<file path="src/rtl/qa_drv_rx_width_adapter.sv">
// Host-channel receive width adapter: dequeues UMF_WIDTH chunks and re-emits them as
// OUT_WIDTH slices (LSB slice first). Optional counters built when QA_DRV_RX_ADAPTER_STATS_EN is defined.
module qa_drv_rx_width_adapter #(
    parameter int UMF_WIDTH = 128,
    parameter int OUT_WIDTH = 32
) (
    input  logic                 clk,
    input  logic                 resetb,
    input  logic [UMF_WIDTH-1:0] rx_fifo_data,
    input  logic                 rx_fifo_rdy,
    output logic                 rx_fifo_enable,
    output logic [OUT_WIDTH-1:0] out_data,
    output logic                 out_last,
    output logic                 out_rdy,
    input  logic                 out_enable,
    input  logic                 flush,
    output logic [31:0]          stat_chunks,
    output logic [31:0]          stat_stall_cycles
);

    localparam int RATIO = UMF_WIDTH / OUT_WIDTH;
    localparam int IDX_W = $clog2(RATIO);
    localparam logic [IDX_W-1:0] LAST_IDX = IDX_W'(RATIO - 1);

    typedef enum logic [0:0] {
        ST_EMPTY = 1'b0,
        ST_DRAIN = 1'b1
    } state_t;

    state_t               state_r, state_nxt_s;
    logic [IDX_W-1:0]     idx_r, idx_nxt_s;
    logic [UMF_WIDTH-1:0] active_r, active_nxt_s;
    logic [UMF_WIDTH-1:0] pf_r, pf_nxt_s;
    logic                 pf_valid_r, pf_valid_nxt_s;
    logic                 accept_s;
    logic                 fire_s;
    logic                 last_s;

    // Only the prefetch slot gates acceptance; a retiring active is refilled directly.
    assign accept_s       = resetb && rx_fifo_rdy && !flush && !pf_valid_r;
    assign fire_s         = out_enable && (state_r == ST_DRAIN);
    assign last_s         = (idx_r == LAST_IDX);
    assign rx_fifo_enable = accept_s;

    assign out_rdy  = (state_r == ST_DRAIN);
    assign out_last = last_s;
    assign out_data = active_r[int'(idx_r) * OUT_WIDTH +: OUT_WIDTH];

    // Next-state and buffer update logic
    always_comb begin
        state_nxt_s    = state_r;
        idx_nxt_s      = idx_r;
        active_nxt_s   = active_r;
        pf_nxt_s       = pf_r;
        pf_valid_nxt_s = pf_valid_r;
        if (flush) begin
            state_nxt_s    = ST_EMPTY;
            idx_nxt_s      = '0;
            pf_valid_nxt_s = 1'b0;
        end else begin
            case (state_r)
                ST_EMPTY: begin
                    if (accept_s) begin
                        state_nxt_s  = ST_DRAIN;
                        active_nxt_s = rx_fifo_data;
                        idx_nxt_s    = '0;
                    end else begin
                        state_nxt_s  = ST_EMPTY;
                    end
                end
                ST_DRAIN: begin
                    if (fire_s && last_s) begin
                        idx_nxt_s = '0;
                        if (pf_valid_r) begin
                            active_nxt_s   = pf_r;
                            pf_valid_nxt_s = 1'b0;
                        end else if (accept_s) begin
                            active_nxt_s   = rx_fifo_data;
                        end else begin
                            state_nxt_s    = ST_EMPTY;
                        end
                    end else begin
                        if (fire_s) begin
                            idx_nxt_s = idx_r + IDX_W'(1);
                        end else begin
                            idx_nxt_s = idx_r;
                        end
                        if (accept_s) begin
                            pf_nxt_s       = rx_fifo_data;
                            pf_valid_nxt_s = 1'b1;
                        end else begin
                            pf_valid_nxt_s = pf_valid_r;
                        end
                    end
                end
                default: begin
                    state_nxt_s    = ST_EMPTY;
                    idx_nxt_s      = '0;
                    pf_valid_nxt_s = 1'b0;
                end
            endcase
        end
    end

    // State and buffer registers
    always_ff @(posedge clk) begin
        if (!resetb) begin
            state_r    <= ST_EMPTY;
            idx_r      <= '0;
            active_r   <= '0;
            pf_r       <= '0;
            pf_valid_r <= 1'b0;
        end else begin
            state_r    <= state_nxt_s;
            idx_r      <= idx_nxt_s;
            active_r   <= active_nxt_s;
            pf_r       <= pf_nxt_s;
            pf_valid_r <= pf_valid_nxt_s;
        end
    end

`ifdef QA_DRV_RX_ADAPTER_STATS_EN
    logic [31:0] stat_chunks_r;
    logic [31:0] stat_stall_r;

    // Saturating chunk and stall counters; flush leaves them untouched
    always_ff @(posedge clk) begin
        if (!resetb) begin
            stat_chunks_r <= 32'd0;
            stat_stall_r  <= 32'd0;
        end else begin
            if (accept_s && (stat_chunks_r != 32'hFFFF_FFFF)) begin
                stat_chunks_r <= stat_chunks_r + 32'd1;
            end else begin
                stat_chunks_r <= stat_chunks_r;
            end
            if (out_rdy && !out_enable && (stat_stall_r != 32'hFFFF_FFFF)) begin
                stat_stall_r <= stat_stall_r + 32'd1;
            end else begin
                stat_stall_r <= stat_stall_r;
            end
        end
    end

    assign stat_chunks       = stat_chunks_r;
    assign stat_stall_cycles = stat_stall_r;
`else
    assign stat_chunks       = 32'd0;
    assign stat_stall_cycles = 32'd0;
`endif

endmodule

</file>
<file path="config.mk">
export PLATFORM = asap7
export DESIGN_NAME = qa_drv_rx_width_adapter
export DESIGN_NICKNAME = d
export VERILOG_FILES = /design/src/rtl/qa_drv_rx_width_adapter.sv
export SDC_FILE = /design/constraint.sdc
export NUM_CORES = 1
export LEC_CHECK = 0
export BUFFER_PORTS_ARGS = -buffer_cell BUFx2_ASAP7_75t_R
export CAP_MARGIN = 20
export CORE_ASPECT_RATIO = 0.9
export CORE_MARGIN = 2
export CORE_UTILIZATION = 50
export CORNER = TC
export DETAILED_ROUTE_END_ITERATION = 12
export GPL_TIMING_DRIVEN = 0
export PLACE_DENSITY = 0.7
export SLEW_MARGIN = 20
export SYNTH_ARGS = -nofsm -noshare
export SYNTH_HDL_FRONTEND = slang
export SYNTH_SLANG_ARGS = --single-unit
</file>
<file path="constraint.sdc">
# times in ps, capacitances in fF
create_clock -name clk -period 300 [get_ports clk]
set_clock_uncertainty 10 [all_clocks]
set_input_delay 30 -clock clk [delete_from_list [all_inputs] [get_ports clk]]
set_output_delay 30 -clock clk [all_outputs]
set_load 3 [all_outputs]
</file>
Yosys cells after proc, flatten, opt, wreduce, memory -nomap -nowiden
Cells that the tools add are included.
{ "word_totals": {"regBits": 260, "inputBits": 133, "output_inout_bits": 99, "word_cells": 42} }
{ "classes": {"n_addsub": 1, "eq_ne": 4, "n_shift": 1, "mux": 14, "bitwise": 4, "reduce_logical": 13} }
{ "ops": {"columns": ["operator", "n"], "rows": [
  ["128-bit two-way mux", 3],
  ["128-bit one-hot mux with 2 select lines", 1],
  ["128-bit by 8-bit variable part select with 32-bit output", 1],
  ["2-bit two-way mux", 3],
  ["2-bit AND reduction", 3],
  ["1-bit logical AND", 5],
  ["1-bit two-way mux", 5],
  ["1-bit inverter", 4],
  ["2-bit one-hot mux with 2 select lines", 1],
  ["4-bit AND reduction", 1],
  ["3-bit by 1-bit != test with 1-bit output (second input constant)", 1],
  ["2-bit by 1-bit adder with 2-bit output (second input constant)", 1],
  ["2-bit == test (second input constant)", 1],
  ["1-bit logical NOT", 2],
  ["2-bit by 1-bit != test with 1-bit output (second input constant)", 1],
  ["2-bit != test (second input constant)", 1],
  ["1-bit one-hot mux with 2 select lines", 1],
  ["2-bit nonzero test", 1],
  ["2-bit OR reduction", 1]
]} }

Logic depth before layout (Yosys ltp)
Gate-level depths: netlist of run 1.
{ "depth": {"word_depth": 7, "ltp_mapped": 6, "ltp_nobuf": 4} }

Worst setup path after synthesis of run 1
Ideal clock, no wire load.
{ "synth_path": {"path_kind": "register to register", "from": "reg state_r (netlist: out_rdy)", "to": "reg pf_r[111]", "setup_ps": 20.1, "arrival_ps": 244.5, "required_time_ps": 269.9, "slack_ps": 25.4, "path_stages_with_launch": 7, "n_path_buf": 2, "period_less_slack_ps": 274.6, "path_cell_list": "DFFHQNx1 -> INVx4 -> OA31x2 -> NAND2x1 -> BUFx2 -> BUFx2 -> OA211x2"} }
{ "synth_via": {"elab_chain_len": 4} }
{ "synth_lines": {"columns": ["element", "line_no", "rtl"], "rows": [
  ["start, declared", "30", "state_t state_r, state_nxt_s;"],
  ["start signal, assigned", "114", "state_r <= state_nxt_s;"],
  ["1-bit logical AND", "41", "assign fire_s = out_enable && (state_r == ST_DRAIN);"],
  ["1-bit logical AND", "72", "if (fire_s && last_s) begin"],
  ["1-bit inverter (no source line)", null, null],
  ["4-bit AND reduction (no source line) (*)", null, null],
  ["end signal, assigned", "117", "pf_r <= pf_nxt_s;"],
  ["end, declared", "33", "logic [UMF_WIDTH-1:0] pf_r, pf_nxt_s;"]
]} }
Mark *: on every way between the ends. The rest lies on a longest branch, timed or not.
A chain may end at the register's enable or synchronous reset.

Worst setup path after layout of run 1
{ "layout_path": {"from": "reg idx_r[1]", "to": "out out_data[25]"} }
{ "layout_via": {"elab_chain_len": 1} }
{ "layout_lines": {"columns": ["element", "line_no", "rtl"], "rows": [
  ["start, declared", "31", "logic [IDX_W-1:0] idx_r, idx_nxt_s;"],
  ["start signal, assigned", "115", "idx_r <= idx_nxt_s;"],
  ["128-bit by 8-bit variable part select with 32-bit output", "47", "assign out_data = active_r[int'(idx_r) * OUT_WIDTH +: OUT_WIDTH];"],
  ["end, declared", "12", "output logic [OUT_WIDTH-1:0] out_data,"]
]} }
Every way passes these cells.

==> results_tabular.tex, run 1 <==
\begin{tabular}{lr}
\hline
Metric & Value \\
\hline
\multicolumn{2}{l}{\textbf{STA}} \\
\quad RSZ-0062 raised after global routing & true \\
\quad Tcrit/Tclk final & 123\% \\
\quad Final worst path period need & 368 ps \\
\quad Final worst-path setup slack & -67.8 ps \\
\quad Final number of max-transition violations & 0 \\
\quad Peak clock frequency supported by timing & 2.72 GHz \\
\quad Hold Vio Cnt, Final & 0 \\
\quad Final Hold Slack & 4.82 ps \\
\quad Setup Viol. Count Final & 251 \\
\quad Worst slew margin relative to its limit & 78.3\% \\
\quad Pin slew with the least headroom to its limit & 69.3 ps \\
\multicolumn{2}{l}{\textbf{Setup path}} \\
\quad Start point of the critical path & idx\_r[1]\$\_SDFFE\_PP0P\_ \\
\quad Reg2Reg Depth & 6 \\
\quad Crit end category & primary output \\
\quad Startpoint-to-endpoint class of the critical path & flip-flop to primary output \\
\quad Data required time at the worst endpoint & 260 ps \\
\quad Arrival time at the worst endpoint & 328 ps \\
\quad FF-to-FF Start & out\_rdy\$\_SDFF\_PP0\_ \\
\quad Crit path max fanout & 6 \\
\quad Register-to-register setup slack & -22 ps \\
\quad Reg-to-reg critical path endpoint & pf\_r[116]\$\_SDFFE\_PN0P\_ \\
\quad Critical path startpoint category & flip-flop \\
\multicolumn{2}{l}{\textbf{Clocking}} \\
\quad Clk sinks & 260 \\
\quad Level count of the clock H-tree & 1 \\
\quad Clock latency at the later pin of the worst-skew pair & 106 ps \\
\quad Reg clk slew, reported paths & 16 ps \\
\quad Clock tree from TritonCTS & done \\
\quad Root Buffer Master & BUFx4\_ASAP7\_75t\_R \\
\quad TritonCTS Buffers & 31 \\
\quad Clock Tree Buf Depth & 3 \\
\multicolumn{2}{l}{\textbf{Placement}} \\
\quad Detailed Place HPWL & 4440 um \\
\quad Port-buffer cells & 167 \\
\quad Final Wtd Congestion & 0.612 \\
\multicolumn{2}{l}{\textbf{Layout}} \\
\quad Ant diodes & 0 \\
\quad Proportion of layout cells with a drive suffix above 1 & 56.4\% \\
\quad Final net count & 2640 \\
\quad Post-Route Utilization & 68.6\% \\
\quad Area growth, synth to finish & 33.9\% \\
\multicolumn{2}{l}{\textbf{Logic synthesis}} \\
\quad Synthesized area divided by synthesized cell count & 0.118 um\^{}2 \\
\quad Flop and latch count out of synthesis & 260 \\
\quad Complex-gate fraction of the synthesized area & 38.6\% \\
\quad Post-Syn Instances & 1714 \\
\quad Netlist area before placement & 202 um\^{}2 \\
\quad Adder and majority gate portion of the synthesized area & 0\% \\
\quad Post-synthesis share of cell area spent on xor and xnor gates & 0\% \\
\quad Fraction of the yosys area taken by sequential cells & 37.6\% \\
\quad Post-synth cell types & 20 \\
\quad Yosys warnings & 1 \\
\quad Combinational family with the most area after synthesis & compound AO/OA/AOI/OAI gates \\
\quad Synthesized-area fraction occupied by and/or/nand/nor cells & 8.81\% \\
\multicolumn{2}{l}{\textbf{Route}} \\
\quad Total length of routed M4 wires & 877 um \\
\quad Drt via density & 7.21 \\
\quad Vias post-DR & 19200 \\
\quad Routed length on M3 & 2990 um \\
\quad 1st-iter DRT viols & 504 \\
\quad Sum of routed wire segments on M2 & 2340 um \\
\quad DRC errors left & 0 \\
\quad Post-DR wirelength/cell & 2.41 um \\
\quad Drt pass-1 iters & 4 \\
\quad Post-Route WL & 6430 um \\
\quad Detail Route Antenna Nets & 0 \\
\multicolumn{2}{l}{\textbf{Min path}} \\
\quad Worst min-delay path category & primary input to flip-flop \\
\quad Endpoint with the worst hold slack & idx\_r[1]\$\_SDFFE\_PP0P\_ \\
\quad Worst hold path depth & 6 \\
\quad Source of the worst hold timing path & out\_enable \\
\multicolumn{2}{l}{\textbf{Outcome}} \\
\quad Failing checks & negative setup slack \\
\quad Run status & finished with violations \\
\multicolumn{2}{l}{\textbf{Floorplanning}} \\
\quad Initial standard-cell utilization of the core & 51.3\% \\
\quad Overall die area & 580 um\^{}2 \\
\quad Rows & 69 \\
\quad DIE WIDTH & 25.2 um \\
\quad Top-level I/O count & 232 \\
\quad Height of the chip & 23.1 um \\
\quad Core Footprint & 393 um\^{}2 \\
\multicolumn{2}{l}{\textbf{Pwr}} \\
\quad Pleak & 0.287 uW \\
\quad Power per cell area & 8680 mW/mm\^{}2 \\
\quad IR drop worst, VDD & 3860 uV \\
\multicolumn{2}{l}{\textbf{Global route}} \\
\quad Vias in the first global route & 16800 \\
\quad Total routing usage reported by global routing & 12.5\% \\
\quad Total gr overflow & 0 \\
\quad First-pass GRT wire length & 9410 um \\
\quad Pin count of the biggest net entering global routing & 16 \\
\multicolumn{2}{l}{\textbf{Flow run}} \\
\quad Max-capacitance violation count & 0 \\
\hline
\end{tabular}
[final cells by class]
cell class              count  area, um^2
fillers                  2048         123
multi-input cells         950        96.1
flip-flops and latches    260        75.8
repair buffers            698        51.6
plain buffers             239        20.0
inverters                 263        11.6
clock buffers              53        7.77
well taps                 138        4.02
tie cells                  64        2.80
clock inverters             3       0.219
[worst max-delay path by stage]
| stage | slack (ps) | cells past startpoint | end |
|---|---|---|---|
| final | -68 | 7 | out_data[25] |
| after global routing | -78 | 7 | out_data[26] |
| after CTS | -67 | 7 | out_data[28] |
| after detailed placement | -21 | 6 | pf_r[119]$_SDFFE_PN0P_ |
| after global placement | -18 | 6 | pf_r[114]$_SDFFE_PN0P_ |
| after floorplan | 25 | 6 | pf_r[111]$_SDFFE_PN0P_ |
[synthesized netlist by cell type (all sizes together)]
cell | instances | area share (%)
OA211 | 415 | 24
AO21 | 323 | 14
INV | 263 | 5.7
DFFHQN | 260 | 38
BUF | 240 | 9.2
NAND2 | 160 | 6.9
NOR2 | 36 | 1.6
OA21 | 4 | 0.20
AND3 | 3 | 0.13
AOI211 | 2 | 0.17
OAI21 | 2 | 0.12
OR3 | 2 | 0.087
AND2 | 1 | 0.043
AND4 | 1 | 0.051
OA31 | 1 | 0.11
TIELO | 1 | 0.022
[sequential cells by signal (all words and copies together), names as in the netlist]
| register | flops |
|---|---|
| active_r | 128 |
| pf_r | 128 |
| idx_r | 2 |
| out_rdy | 1 |
| pf_valid_r | 1 |
[worst max-delay path, cell delays in order, from the launching register on]
cell and delay, ps:
DFFHQNx1_ASAP7_75t_R 54, BUFx6f_ASAP7_75t_R 24, BUFx12f_ASAP7_75t_R 21, BUFx6f_ASAP7_75t_R 20, NAND2x1_ASAP7_75t_R 9, OA211x2_ASAP7_75t_R 38, AO21x1_ASAP7_75t_R 29, BUFx3_ASAP7_75t_R 25
[routing by layer]
layer | global-route usage, % | up-vias | share of wire [%]
M1 | - | 7353 | -
M2 | 29.8 | 10100 | 36
M3 | 24.1 | 1565 | 46
M4 | 4.10 | 222 | 14
M5 | 2.81 | 2 | 3.5
M6 | 0 | 0 | 0
M7 | 0 | - | 0
[cells in the final DEF (no fill, tap or decap), types with 3 or more instances in the layout]
cell type             synthesis  routed
AO21x1_ASAP7_75t_R          323     323
DFFHQNx1_ASAP7_75t_R        260     260
BUFx8_ASAP7_75t_R             0      28
BUFx12f_ASAP7_75t_R           0       3
NOR2x2_ASAP7_75t_R            0       6
NAND2x1_ASAP7_75t_R         160     158
INVx1_ASAP7_75t_R           262     260
TIELOx1_ASAP7_75t_R           1      64
BUFx4_ASAP7_75t_R             0       3
NOR2x1_ASAP7_75t_R           36      30
BUFx3_ASAP7_75t_R            17      52
INVx3_ASAP7_75t_R             0       4
AND3x1_ASAP7_75t_R            3       3
OA21x2_ASAP7_75t_R            4       4
OA211x2_ASAP7_75t_R         415     415
BUFx2_ASAP7_75t_R           211     860
BUFx4f_ASAP7_75t_R            1      18
BUFx10_ASAP7_75t_R            0       4
BUFx6f_ASAP7_75t_R           11      22
[through the flow]
stage | TNS, ps | cell area (um^2) | setup WS, ps | cells | total power (uW)
detailed placement | -1829 | 221 | -20.6 | 2082 | 1390
global route | -6330 | 270 | -78.1 | 2668 | 2390
finish | -4213 | 270 | -67.8 | 2668 | 2340
CTS | -3555 | 263 | -66.8 | 2575 | 2310
global placement | -1579 | 221 | -18.1 | 2082 | 1390
floorplan | 0 | 204 | 25.4 | 1777 | 1310
[report_power, final]
part	switching (uW)	internal, uW	total [uW]
clock network	386	477	864
logic	179	219	399
registers	16.3	1060	1080
[cell families after synthesis]
kind of cell    Yosys count
buf+inv                 503
compound gates          747
flops                   260
simple gates            203
other cells               1
[timing repair]
item,in CTS,in global routing
hold buffers,430,90
setup endpoints to repair,163,274
setup buffers,6,3
gates resized for setup,87,6
pin swaps,1,1
gates cloned,2,0
hold endpoints to repair,260,91
Power figures use the tool's default switching activity.
==> run 2: changes to the inputs <==
--- a/config.mk
+++ b/config.mk
@@ -12,8 +12,8 @@
 export CORE_UTILIZATION = 50
 export CORNER = TC
 export DETAILED_ROUTE_END_ITERATION = 12
-export GPL_TIMING_DRIVEN = 0
 export PLACE_DENSITY = 0.7
+export REMOVE_ABC_BUFFERS = 1
 export SLEW_MARGIN = 20
 export SYNTH_ARGS = -nofsm -noshare
 export SYNTH_HDL_FRONTEND = slang
==> run 2 against run 1 <==
Net effect: the flow still finishes with violations (negative setup slack); register-to-register slack worse by 7 ps; sequential cell count unchanged; sequential share of layout area decreased by 0.72 points; first-iteration DRC count shrank 8.1%; via count decreased by 3.0%; global-route usage down 2.3 points; utilization is 1.8 points higher; non-clock buffer count decreased by 97; routed wire length down 8.6%; count of clock-buffer cells in the layout fell by 2; design area is 2.7% higher; clock power down 4.5%; largest cell class unchanged.
==> results_tabular.tex, run 2 (synthesis gave the netlist of run 1 again) <==
\begin{tabular}{lr}
\hline
Metric & Value \\
\hline
\multicolumn{2}{l}{\textbf{Outcome}} \\
\quad Run status & finished with violations \\
\quad Failing checks & negative setup slack \\
\multicolumn{2}{l}{\textbf{STA}} \\
\quad Final number of max-transition violations & 0 \\
\quad Pin slew with the least headroom to its limit & 242 ps \\
\quad Setup Viol. Count Final & 278 \\
\quad Hold Vio Cnt, Final & 0 \\
\quad Final worst path period need & 374 ps \\
\quad Worst slew margin relative to its limit & 24.4\% \\
\quad RSZ-0062 raised after global routing & true \\
\quad Tcrit/Tclk final & 125\% \\
\quad Final worst-path setup slack & -73.6 ps \\
\quad Peak clock frequency supported by timing & 2.68 GHz \\
\multicolumn{2}{l}{\textbf{Placement}} \\
\quad Placed Instance Area & 208 um\^{}2 \\
\quad Final Wtd Congestion & 0.537 \\
\quad Detailed Place HPWL & 2860 um \\
\quad Port-buffer cells & 167 \\
\quad Total instance count after detailed placement & 1886 \\
\multicolumn{2}{l}{\textbf{Layout}} \\
\quad Proportion of layout cells with a drive suffix above 1 & 54.8\% \\
\quad Biggest registers after layout & active\_r x128, pf\_r x128, idx\_r x2 \\
\quad Non-filler instance count after layout & 2566 \\
\quad Footprint of the multi-input gates & 96.5 um\^{}2 \\
\quad Final non-filler cell area & 277 um\^{}2 \\
\quad Most frequent cells in the layout & BUFx2\_ASAP7\_75t\_R (679), OA211x2\_ASAP7\_75t\_R (415), AO21x1\_ASAP7\_75t\_R (323) \\
\quad Ant diodes & 0 \\
\quad Fillers & 1904 \\
\quad Most common library cell in the layout ignoring fill and taps & BUFx2\_ASAP7\_75t\_R \\
\quad Final net count & 2543 \\
\quad Area growth, synth to finish & 37.4\% \\
\quad Sequential cell area in the final layout & 75.8 um\^{}2 \\
\multicolumn{2}{l}{\textbf{Setup path}} \\
\quad Family of cells with the greatest summed delay on the critical path & flip-flops \\
\quad CP bufs+invs & 3 \\
\quad Startpoint-to-endpoint class of the critical path & flip-flop to primary output \\
\quad Critical path startpoint category & flip-flop \\
\quad Crit end category & primary output \\
\quad Crit path cell chain & BUFx6f -> BUFx12f -> NAND2x1 -> OA211x2 -> AO21x1 -> BUFx3 \\
\quad Standard cell with the maximum stage delay on the critical path & DFFHQNx3\_ASAP7\_75t\_R \\
\quad Data required time at the worst endpoint & 260 ps \\
\quad Crit path max fanout & 8 \\
\quad Maximum cell stage delay along the critical path & 77 ps \\
\quad Arrival time at the worst endpoint & 334 ps \\
\multicolumn{2}{l}{\textbf{Route}} \\
\quad Post-DR wirelength/cell & 2.29 um \\
\quad Routed length on M3 & 2900 um \\
\quad Drt via density & 7.28 \\
\quad Total length of routed M4 wires & 694 um \\
\quad Detail Route Antenna Nets & 0 \\
\quad Post-Route WL & 5880 um \\
\quad DRC errors left & 0 \\
\quad 1st-iter DRT viols & 463 \\
\quad Sum of routed wire segments on M2 & 2070 um \\
\quad Vias post-DR & 18700 \\
\quad Drt pass-1 iters & 4 \\
\multicolumn{2}{l}{\textbf{Global route}} \\
\quad Pin count of the biggest net entering global routing & 119 \\
\quad Vias in the first global route & 15800 \\
\quad Total gr overflow & 0 \\
\quad Total routing usage reported by global routing & 10.2\% \\
\quad First-pass GRT wire length & 8010 um \\
\multicolumn{2}{l}{\textbf{Floorplanning}} \\
\quad DIE WIDTH & 25.2 um \\
\quad Top-level I/O count & 232 \\
\quad Overall die area & 580 um\^{}2 \\
\quad Height of the chip & 23.1 um \\
\quad Initial standard-cell utilization of the core & 51.3\% \\
\quad Rows & 69 \\
\quad Core Footprint & 393 um\^{}2 \\
\multicolumn{2}{l}{\textbf{Clocking}} \\
\quad Clock tree from TritonCTS & done \\
\quad Level count of the clock H-tree & 1 \\
\quad Clock latency at the later pin of the worst-skew pair & 103 ps \\
\quad Clock Tree Buf Depth & 3 \\
\quad Reg clk slew, reported paths & 16 ps \\
\quad Root Buffer Master & BUFx4\_ASAP7\_75t\_R \\
\quad Clk sinks & 260 \\
\quad TritonCTS Buffers & 31 \\
\multicolumn{2}{l}{\textbf{Min path}} \\
\quad Worst min-delay path category & primary input to flip-flop \\
\multicolumn{2}{l}{\textbf{Pwr}} \\
\quad Total power after layout & 2320 uW \\
\quad Power per cell area & 8380 mW/mm\^{}2 \\
\quad Pleak & 0.319 uW \\
\quad IR drop worst, VDD & 4300 uV \\
\multicolumn{2}{l}{\textbf{Flow run}} \\
\quad Max-capacitance violation count & 0 \\
\hline
\end{tabular}
-- run 2: cell count changes in the layout (fill, tap and decap cells not counted), sizes merged --
cell  before  now
BUF      990  891
INV      266  263
-- run 2: repair_timing --
item | CTS | global route
endpoints found under the setup margin | 34 | 244
cloned | 7 | 57
hold buffers | 393 | 134
setup buffers | 12 | 28
hold endpoints to repair | 260 | 130
resized for setup | 56 | 189
pin swaps | 9 | 29
-- run 2: final cells by class --
cell class              count  share of cell area [%]
clock buffers              51                    2.69
tie cells                  64                    1.01
multi-input cells         950                    34.8
flip-flops and latches    260                    27.4
repair buffers            840                    28.5
well taps                 138                    1.45
inverters                 263                    4.17
-- run 2: report_power, final --
part / internal [uW] / switching, uW
combinational: 239 / 177
clock: 456 / 369
sequential: 1070 / 14.8
total: 1760 / 561
-- run 2: worst paths after layout --
kind,start,end,slack [ps],cells past startpoint
max,idx_r[1]$_SDFFE_PP0P_,out_data[19],-74,6
min,flush,idx_r[1]$_SDFFE_PP0P_,8,7
max reg2reg,idx_r[1]$_SDFFE_PP0P_,pf_r[17]$_SDFFE_PN0P_,-29,8
min reg2reg,active_r[120]$_SDFFE_PN0P_,active_r[120]$_SDFFE_PN0P_,59,2
-- run 2: worst register-to-register path, delay by kind of cell, from the launching register on --
family / cells / stage delay, ps
compound gates: 2 / 67
buf+inv: 5 / 126
flops: 1 / 84
simple gates: 1 / 24
-- run 2: per-layer routing --
metal / vias to the layer above / global-route usage, % / part of all wire (%)
M1: 7154 / - / -
M2: 9974 / 23.8 / 35
M3: 1352 / 20.7 / 49
M4: 194 / 2.32 / 12
M5: 0 / 2.35 / 3.6
M6: 0 / 0 / 0
M7: - / 0 / 0
-- run 2: stage by stage --
stage | utilization, % | worst slack [ps] | hold WS [ps] | TNS [ps]
after floorplan | - | -1804 | 26.7 | -385752
after CTS | 63.4 | -74.9 | -32.2 | -2323
after global routing | 70.4 | -86.8 | 1.60 | -7839
final | 70.4 | -73.6 | 7.91 | -5149
after detailed placement | 53.0 | 17.1 | 57.3 | 0
after global placement | 53.0 | 17.8 | 57.0 | 0
==> run 3: changes to the inputs <==
--- a/config.mk
+++ b/config.mk
@@ -5,6 +5,7 @@
 export SDC_FILE = /design/constraint.sdc
 export NUM_CORES = 1
 export LEC_CHECK = 0
+export ABC_AREA = 1
 export BUFFER_PORTS_ARGS = -buffer_cell BUFx2_ASAP7_75t_R
 export CAP_MARGIN = 20
 export CORE_ASPECT_RATIO = 0.9
@@ -12,7 +13,7 @@
 export CORE_UTILIZATION = 50
 export CORNER = TC
 export DETAILED_ROUTE_END_ITERATION = 12
-export PLACE_DENSITY = 0.7
+export PLACE_DENSITY = 0.69
 export REMOVE_ABC_BUFFERS = 1
 export SLEW_MARGIN = 20
 export SYNTH_ARGS = -nofsm -noshare
==> run 3 against run 2 <==
Net effect: the run ends with max-slew violations, negative setup slack unresolved; combinational power down 5.5%; largest power group unchanged; total power shrank 0.38%; utilization shrank 3.3 points; worst setup slack improved by 26 ps; sequential cell count is the same; via count decreased by 2.7%; routed wire length increased by 0.92%; hold slack worse by 2.1 ps; count of clock-buffer cells in the layout fell by 24; fmax rose by 7.4%; non-clock buffer count decreased by 101; register-to-register slack lost 7 ps.
==> results_tabular.tex, run 3 <==
\begin{tabular}{lr}
\hline
Metric & Value \\
\hline
\multicolumn{2}{l}{\textbf{Logic synthesis}} \\
\quad Cell with the most instances after synthesis & INVx1\_ASAP7\_75t\_R \\
\quad Cell accounting for the most synthesized area & DFFHQNx1\_ASAP7\_75t\_R \\
\quad Flop and latch count out of synthesis & 260 \\
\quad Post-Syn Instances & 1811 \\
\quad Fraction of the yosys area taken by sequential cells & 32.6\% \\
\quad Synthesized area divided by synthesized cell count & 0.129 um\^{}2 \\
\quad Ys flop type & DFFHQNx1\_ASAP7\_75t\_R \\
\quad Leading cell types by count after synthesis & INVx1\_ASAP7\_75t\_R (261), DFFHQNx1\_ASAP7\_75t\_R (260), OAI21x1\_ASAP7\_75t\_R (256), NOR2x1\_ASAP7\_75t\_R (156), BUFx2\_ASAP7\_75t\_R (152) \\
\quad Yosys warnings & 1 \\
\quad Proportion of register bits with asynchronous set or reset after synthesis & 0\% \\
\quad Netlist area before placement & 233 um\^{}2 \\
\quad Post-synth cell types & 22 \\
\quad Main area contributors after synthesis & DFFHQNx1\_ASAP7\_75t\_R (33\%), OAI21x1\_ASAP7\_75t\_R (13\%), AOI211x1\_ASAP7\_75t\_R (9.1\%), NAND3x1\_ASAP7\_75t\_R (8.8\%), AOI21x1\_ASAP7\_75t\_R (6.9\%) \\
\quad Fraction of synthesized cell area taken by the top area cell type & 32.6\% \\
\multicolumn{2}{l}{\textbf{Layout}} \\
\quad Most frequent cells in the layout & BUFx2\_ASAP7\_75t\_R (537), INVx1\_ASAP7\_75t\_R (259), OAI21x1\_ASAP7\_75t\_R (256), DFFHQNx1\_ASAP7\_75t\_R (256), AOI21x1\_ASAP7\_75t\_R (138) \\
\quad Proportion of layout cells with a drive suffix above 1 & 36.4\% \\
\quad Biggest registers after layout & active\_r x128, pf\_r x128, idx\_r x2 \\
\quad Area growth, synth to finish & 32.5\% \\
\quad Final non-filler cell area & 308 um\^{}2 \\
\quad Fillers & 2066 \\
\quad Post-Route Utilization & 67.1\% \\
\quad Most common library cell in the layout ignoring fill and taps & BUFx2\_ASAP7\_75t\_R \\
\quad Final net count & 2529 \\
\quad Ant diodes & 0 \\
\multicolumn{2}{l}{\textbf{Pwr}} \\
\quad Sw Share & 26.1\% \\
\quad Sequential group share of total power & 44.8\% \\
\quad Combinational power share & 17.0\% \\
\quad Total power after layout & 2310 uW \\
\quad Part of the total power dissipated in the clock network & 38.1\% \\
\quad Pint & 1710 uW \\
\quad Power per cell area & 7500 mW/mm\^{}2 \\
\quad IR drop worst, VDD & 3440 uV \\
\quad Switching power of the nets & 604 uW \\
\quad Pleak & 0.309 uW \\
\multicolumn{2}{l}{\textbf{Clocking}} \\
\quad Reg clk slew, reported paths & 17 ps \\
\quad Clock tree from TritonCTS & done \\
\quad Clk sinks & 260 \\
\quad Root Buffer Master & BUFx8\_ASAP7\_75t\_R \\
\quad TritonCTS Buffers & 16 \\
\quad Clock latency at the later pin of the worst-skew pair & 87 ps \\
\quad Level count of the clock H-tree & 1 \\
\quad Clock Tree Buf Depth & 3 \\
\multicolumn{2}{l}{\textbf{Setup path}} \\
\quad Startpoint-to-endpoint class of the critical path & flip-flop to primary output \\
\quad Crit end category & primary output \\
\quad Start point of the critical path & idx\_r[0]\$\_SDFFE\_PP0P\_ \\
\quad Data required time at the worst endpoint & 260 ps \\
\quad FF-to-FF Start & idx\_r[0]\$\_SDFFE\_PP0P\_ \\
\quad Critical path startpoint category & flip-flop \\
\quad Crit path max fanout & 35 \\
\quad Arrival time at the worst endpoint & 308 ps \\
\multicolumn{2}{l}{\textbf{Placement}} \\
\quad Detailed Place HPWL & 3370 um \\
\quad Setup slack after placement & 13.4 ps \\
\quad Final Wtd Congestion & 0.528 \\
\quad Placed Instance Area & 241 um\^{}2 \\
\quad Port-buffer cells & 167 \\
\multicolumn{2}{l}{\textbf{Floorplanning}} \\
\quad Height of the chip & 24.5 um \\
\quad Top-level I/O count & 232 \\
\quad Core Footprint & 459 um\^{}2 \\
\quad Initial standard-cell utilization of the core & 50.7\% \\
\quad Overall die area & 654 um\^{}2 \\
\quad Rows & 75 \\
\quad DIE WIDTH & 26.7 um \\
\multicolumn{2}{l}{\textbf{STA}} \\
\quad Final worst path period need & 348 ps \\
\quad Final number of max-transition violations & 85 \\
\quad Peak clock frequency supported by timing & 2.87 GHz \\
\quad Hold Vio Cnt, Final & 0 \\
\quad Pin slew with the least headroom to its limit & 516 ps \\
\quad Fin Setup TNS & -6707 ps \\
\quad Setup Viol. Count Final & 289 \\
\quad Final worst-path setup slack & -48.0 ps \\
\quad Worst slew margin relative to its limit & -61.1\% \\
\quad RSZ-0062 raised after global routing & true \\
\quad Tcrit/Tclk final & 116\% \\
\multicolumn{2}{l}{\textbf{Min path}} \\
\quad Worst min-delay path category & primary input to flip-flop \\
\quad Source of the worst hold timing path & rx\_fifo\_data[55] \\
\multicolumn{2}{l}{\textbf{Global route}} \\
\quad Vias in the first global route & 16500 \\
\quad First-pass GRT wire length & 8470 um \\
\quad Total routing usage reported by global routing & 9.73\% \\
\quad Pin count of the biggest net entering global routing & 130 \\
\quad Total gr overflow & 0 \\
\multicolumn{2}{l}{\textbf{Route}} \\
\quad Post-Route WL & 5930 um \\
\quad Detail Route Antenna Nets & 0 \\
\quad DRC errors left & 0 \\
\quad Drt pass-1 iters & 6 \\
\quad 1st-iter DRT viols & 304 \\
\quad Vias post-DR & 18200 \\
\quad Drt via density & 7.11 \\
\quad Post-DR wirelength/cell & 2.32 um \\
\multicolumn{2}{l}{\textbf{Flow run}} \\
\quad Max-capacitance violation count & 0 \\
\multicolumn{2}{l}{\textbf{Outcome}} \\
\quad Run status & finished with violations \\
\quad Failing checks & max-slew violations, negative setup slack \\
\hline
\end{tabular}
## run 3: through the flow
stage,hold slack [ps],instances
global placement,47.3,2029
finish,5.81,2556
detailed placement,46.9,2029
global route,2.00,2556
floorplan,28.4,1636
CTS,2.92,2457
## run 3: final timing paths
path,to,slack [ps],cells past startpoint
max,out_data[3],-48,6
min,pf_r[55]$_SDFFE_PN0P_,6,6
max reg2reg,pf_r[126]$_SDFFE_PN0P_,-36,11
min reg2reg,pf_r[120]$_SDFFE_PN0P_,47,1
## run 3: final cells by class
| cell class | count | area [um^2] | share of cell area, % |
|---|---|---|---|
| multi-input cells | 1048 | 131 | 42.5 |
| repair buffers | 739 | 74.7 | 24.2 |
| repair inverters | 3 | 0.423 | 0.137 |
| tie cells | 64 | 2.80 | 0.908 |
| inverters | 264 | 11.9 | 3.84 |
| clock inverters | 1 | 0.0729 | 0.0236 |
| well taps | 150 | 4.37 | 1.42 |
| clock buffers | 27 | 7.14 | 2.32 |
| flip-flops and latches | 260 | 75.9 | 24.6 |
## run 3: power groups by stage
| stage | logic [uW] | registers (uW) | clock network, uW |
|---|---|---|---|
| after floorplan | 154 | 1080 | 0 |
| after detailed placement | 229 | 1070 | 0 |
| after CTS | 319 | 1040 | 889 |
| after global routing | 408 | 1040 | 919 |
| after global placement | 228 | 1070 | 0 |
| final | 393 | 1040 | 882 |
## run 3: timing repair
| action | 4_1_cts | 5_1_grt |
|---|---|---|
| hold endpoints to repair | 260 | 2 |
| gates cloned | 2 | 41 |
| pin swaps | 1 | 36 |
| setup buffers | 4 | 56 |
| resized for setup | 59 | 296 |
| hold buffers | 394 | 2 |
| endpoints found under the setup margin | 34 | 248 |
## run 3: cells by family (layout without fill, tap and decap cells)
family	count (synthesis)	after routing	share of synthesized area, %
AND/OR/NAND/NOR	424	424	20.1
flip-flops	260	260	32.6
AO/OA/AOI/OAI	624	624	33.6
buffers and inverters	502	1034	13.7
other	1	64	0.0188
## run 3: worst max-delay path, cell delays in order (launching register included)
cell and delay, ps:
DFFHQNx2_ASAP7_75t_R 71, BUFx3_ASAP7_75t_R 28, NOR2x2_ASAP7_75t_R 14, BUFx12f_ASAP7_75t_R 29
AO22x1_ASAP7_75t_R 32, AO21x1_ASAP7_75t_R 18, BUFx2_ASAP7_75t_R 24
## run 3: layer usage
metal  track usage (%)  routed length (um)
M3                20.1                2920
M6                   0                   0
M5                2.05                 227
M4                2.16                 548
M2                22.8                2240
M7                   0                   0
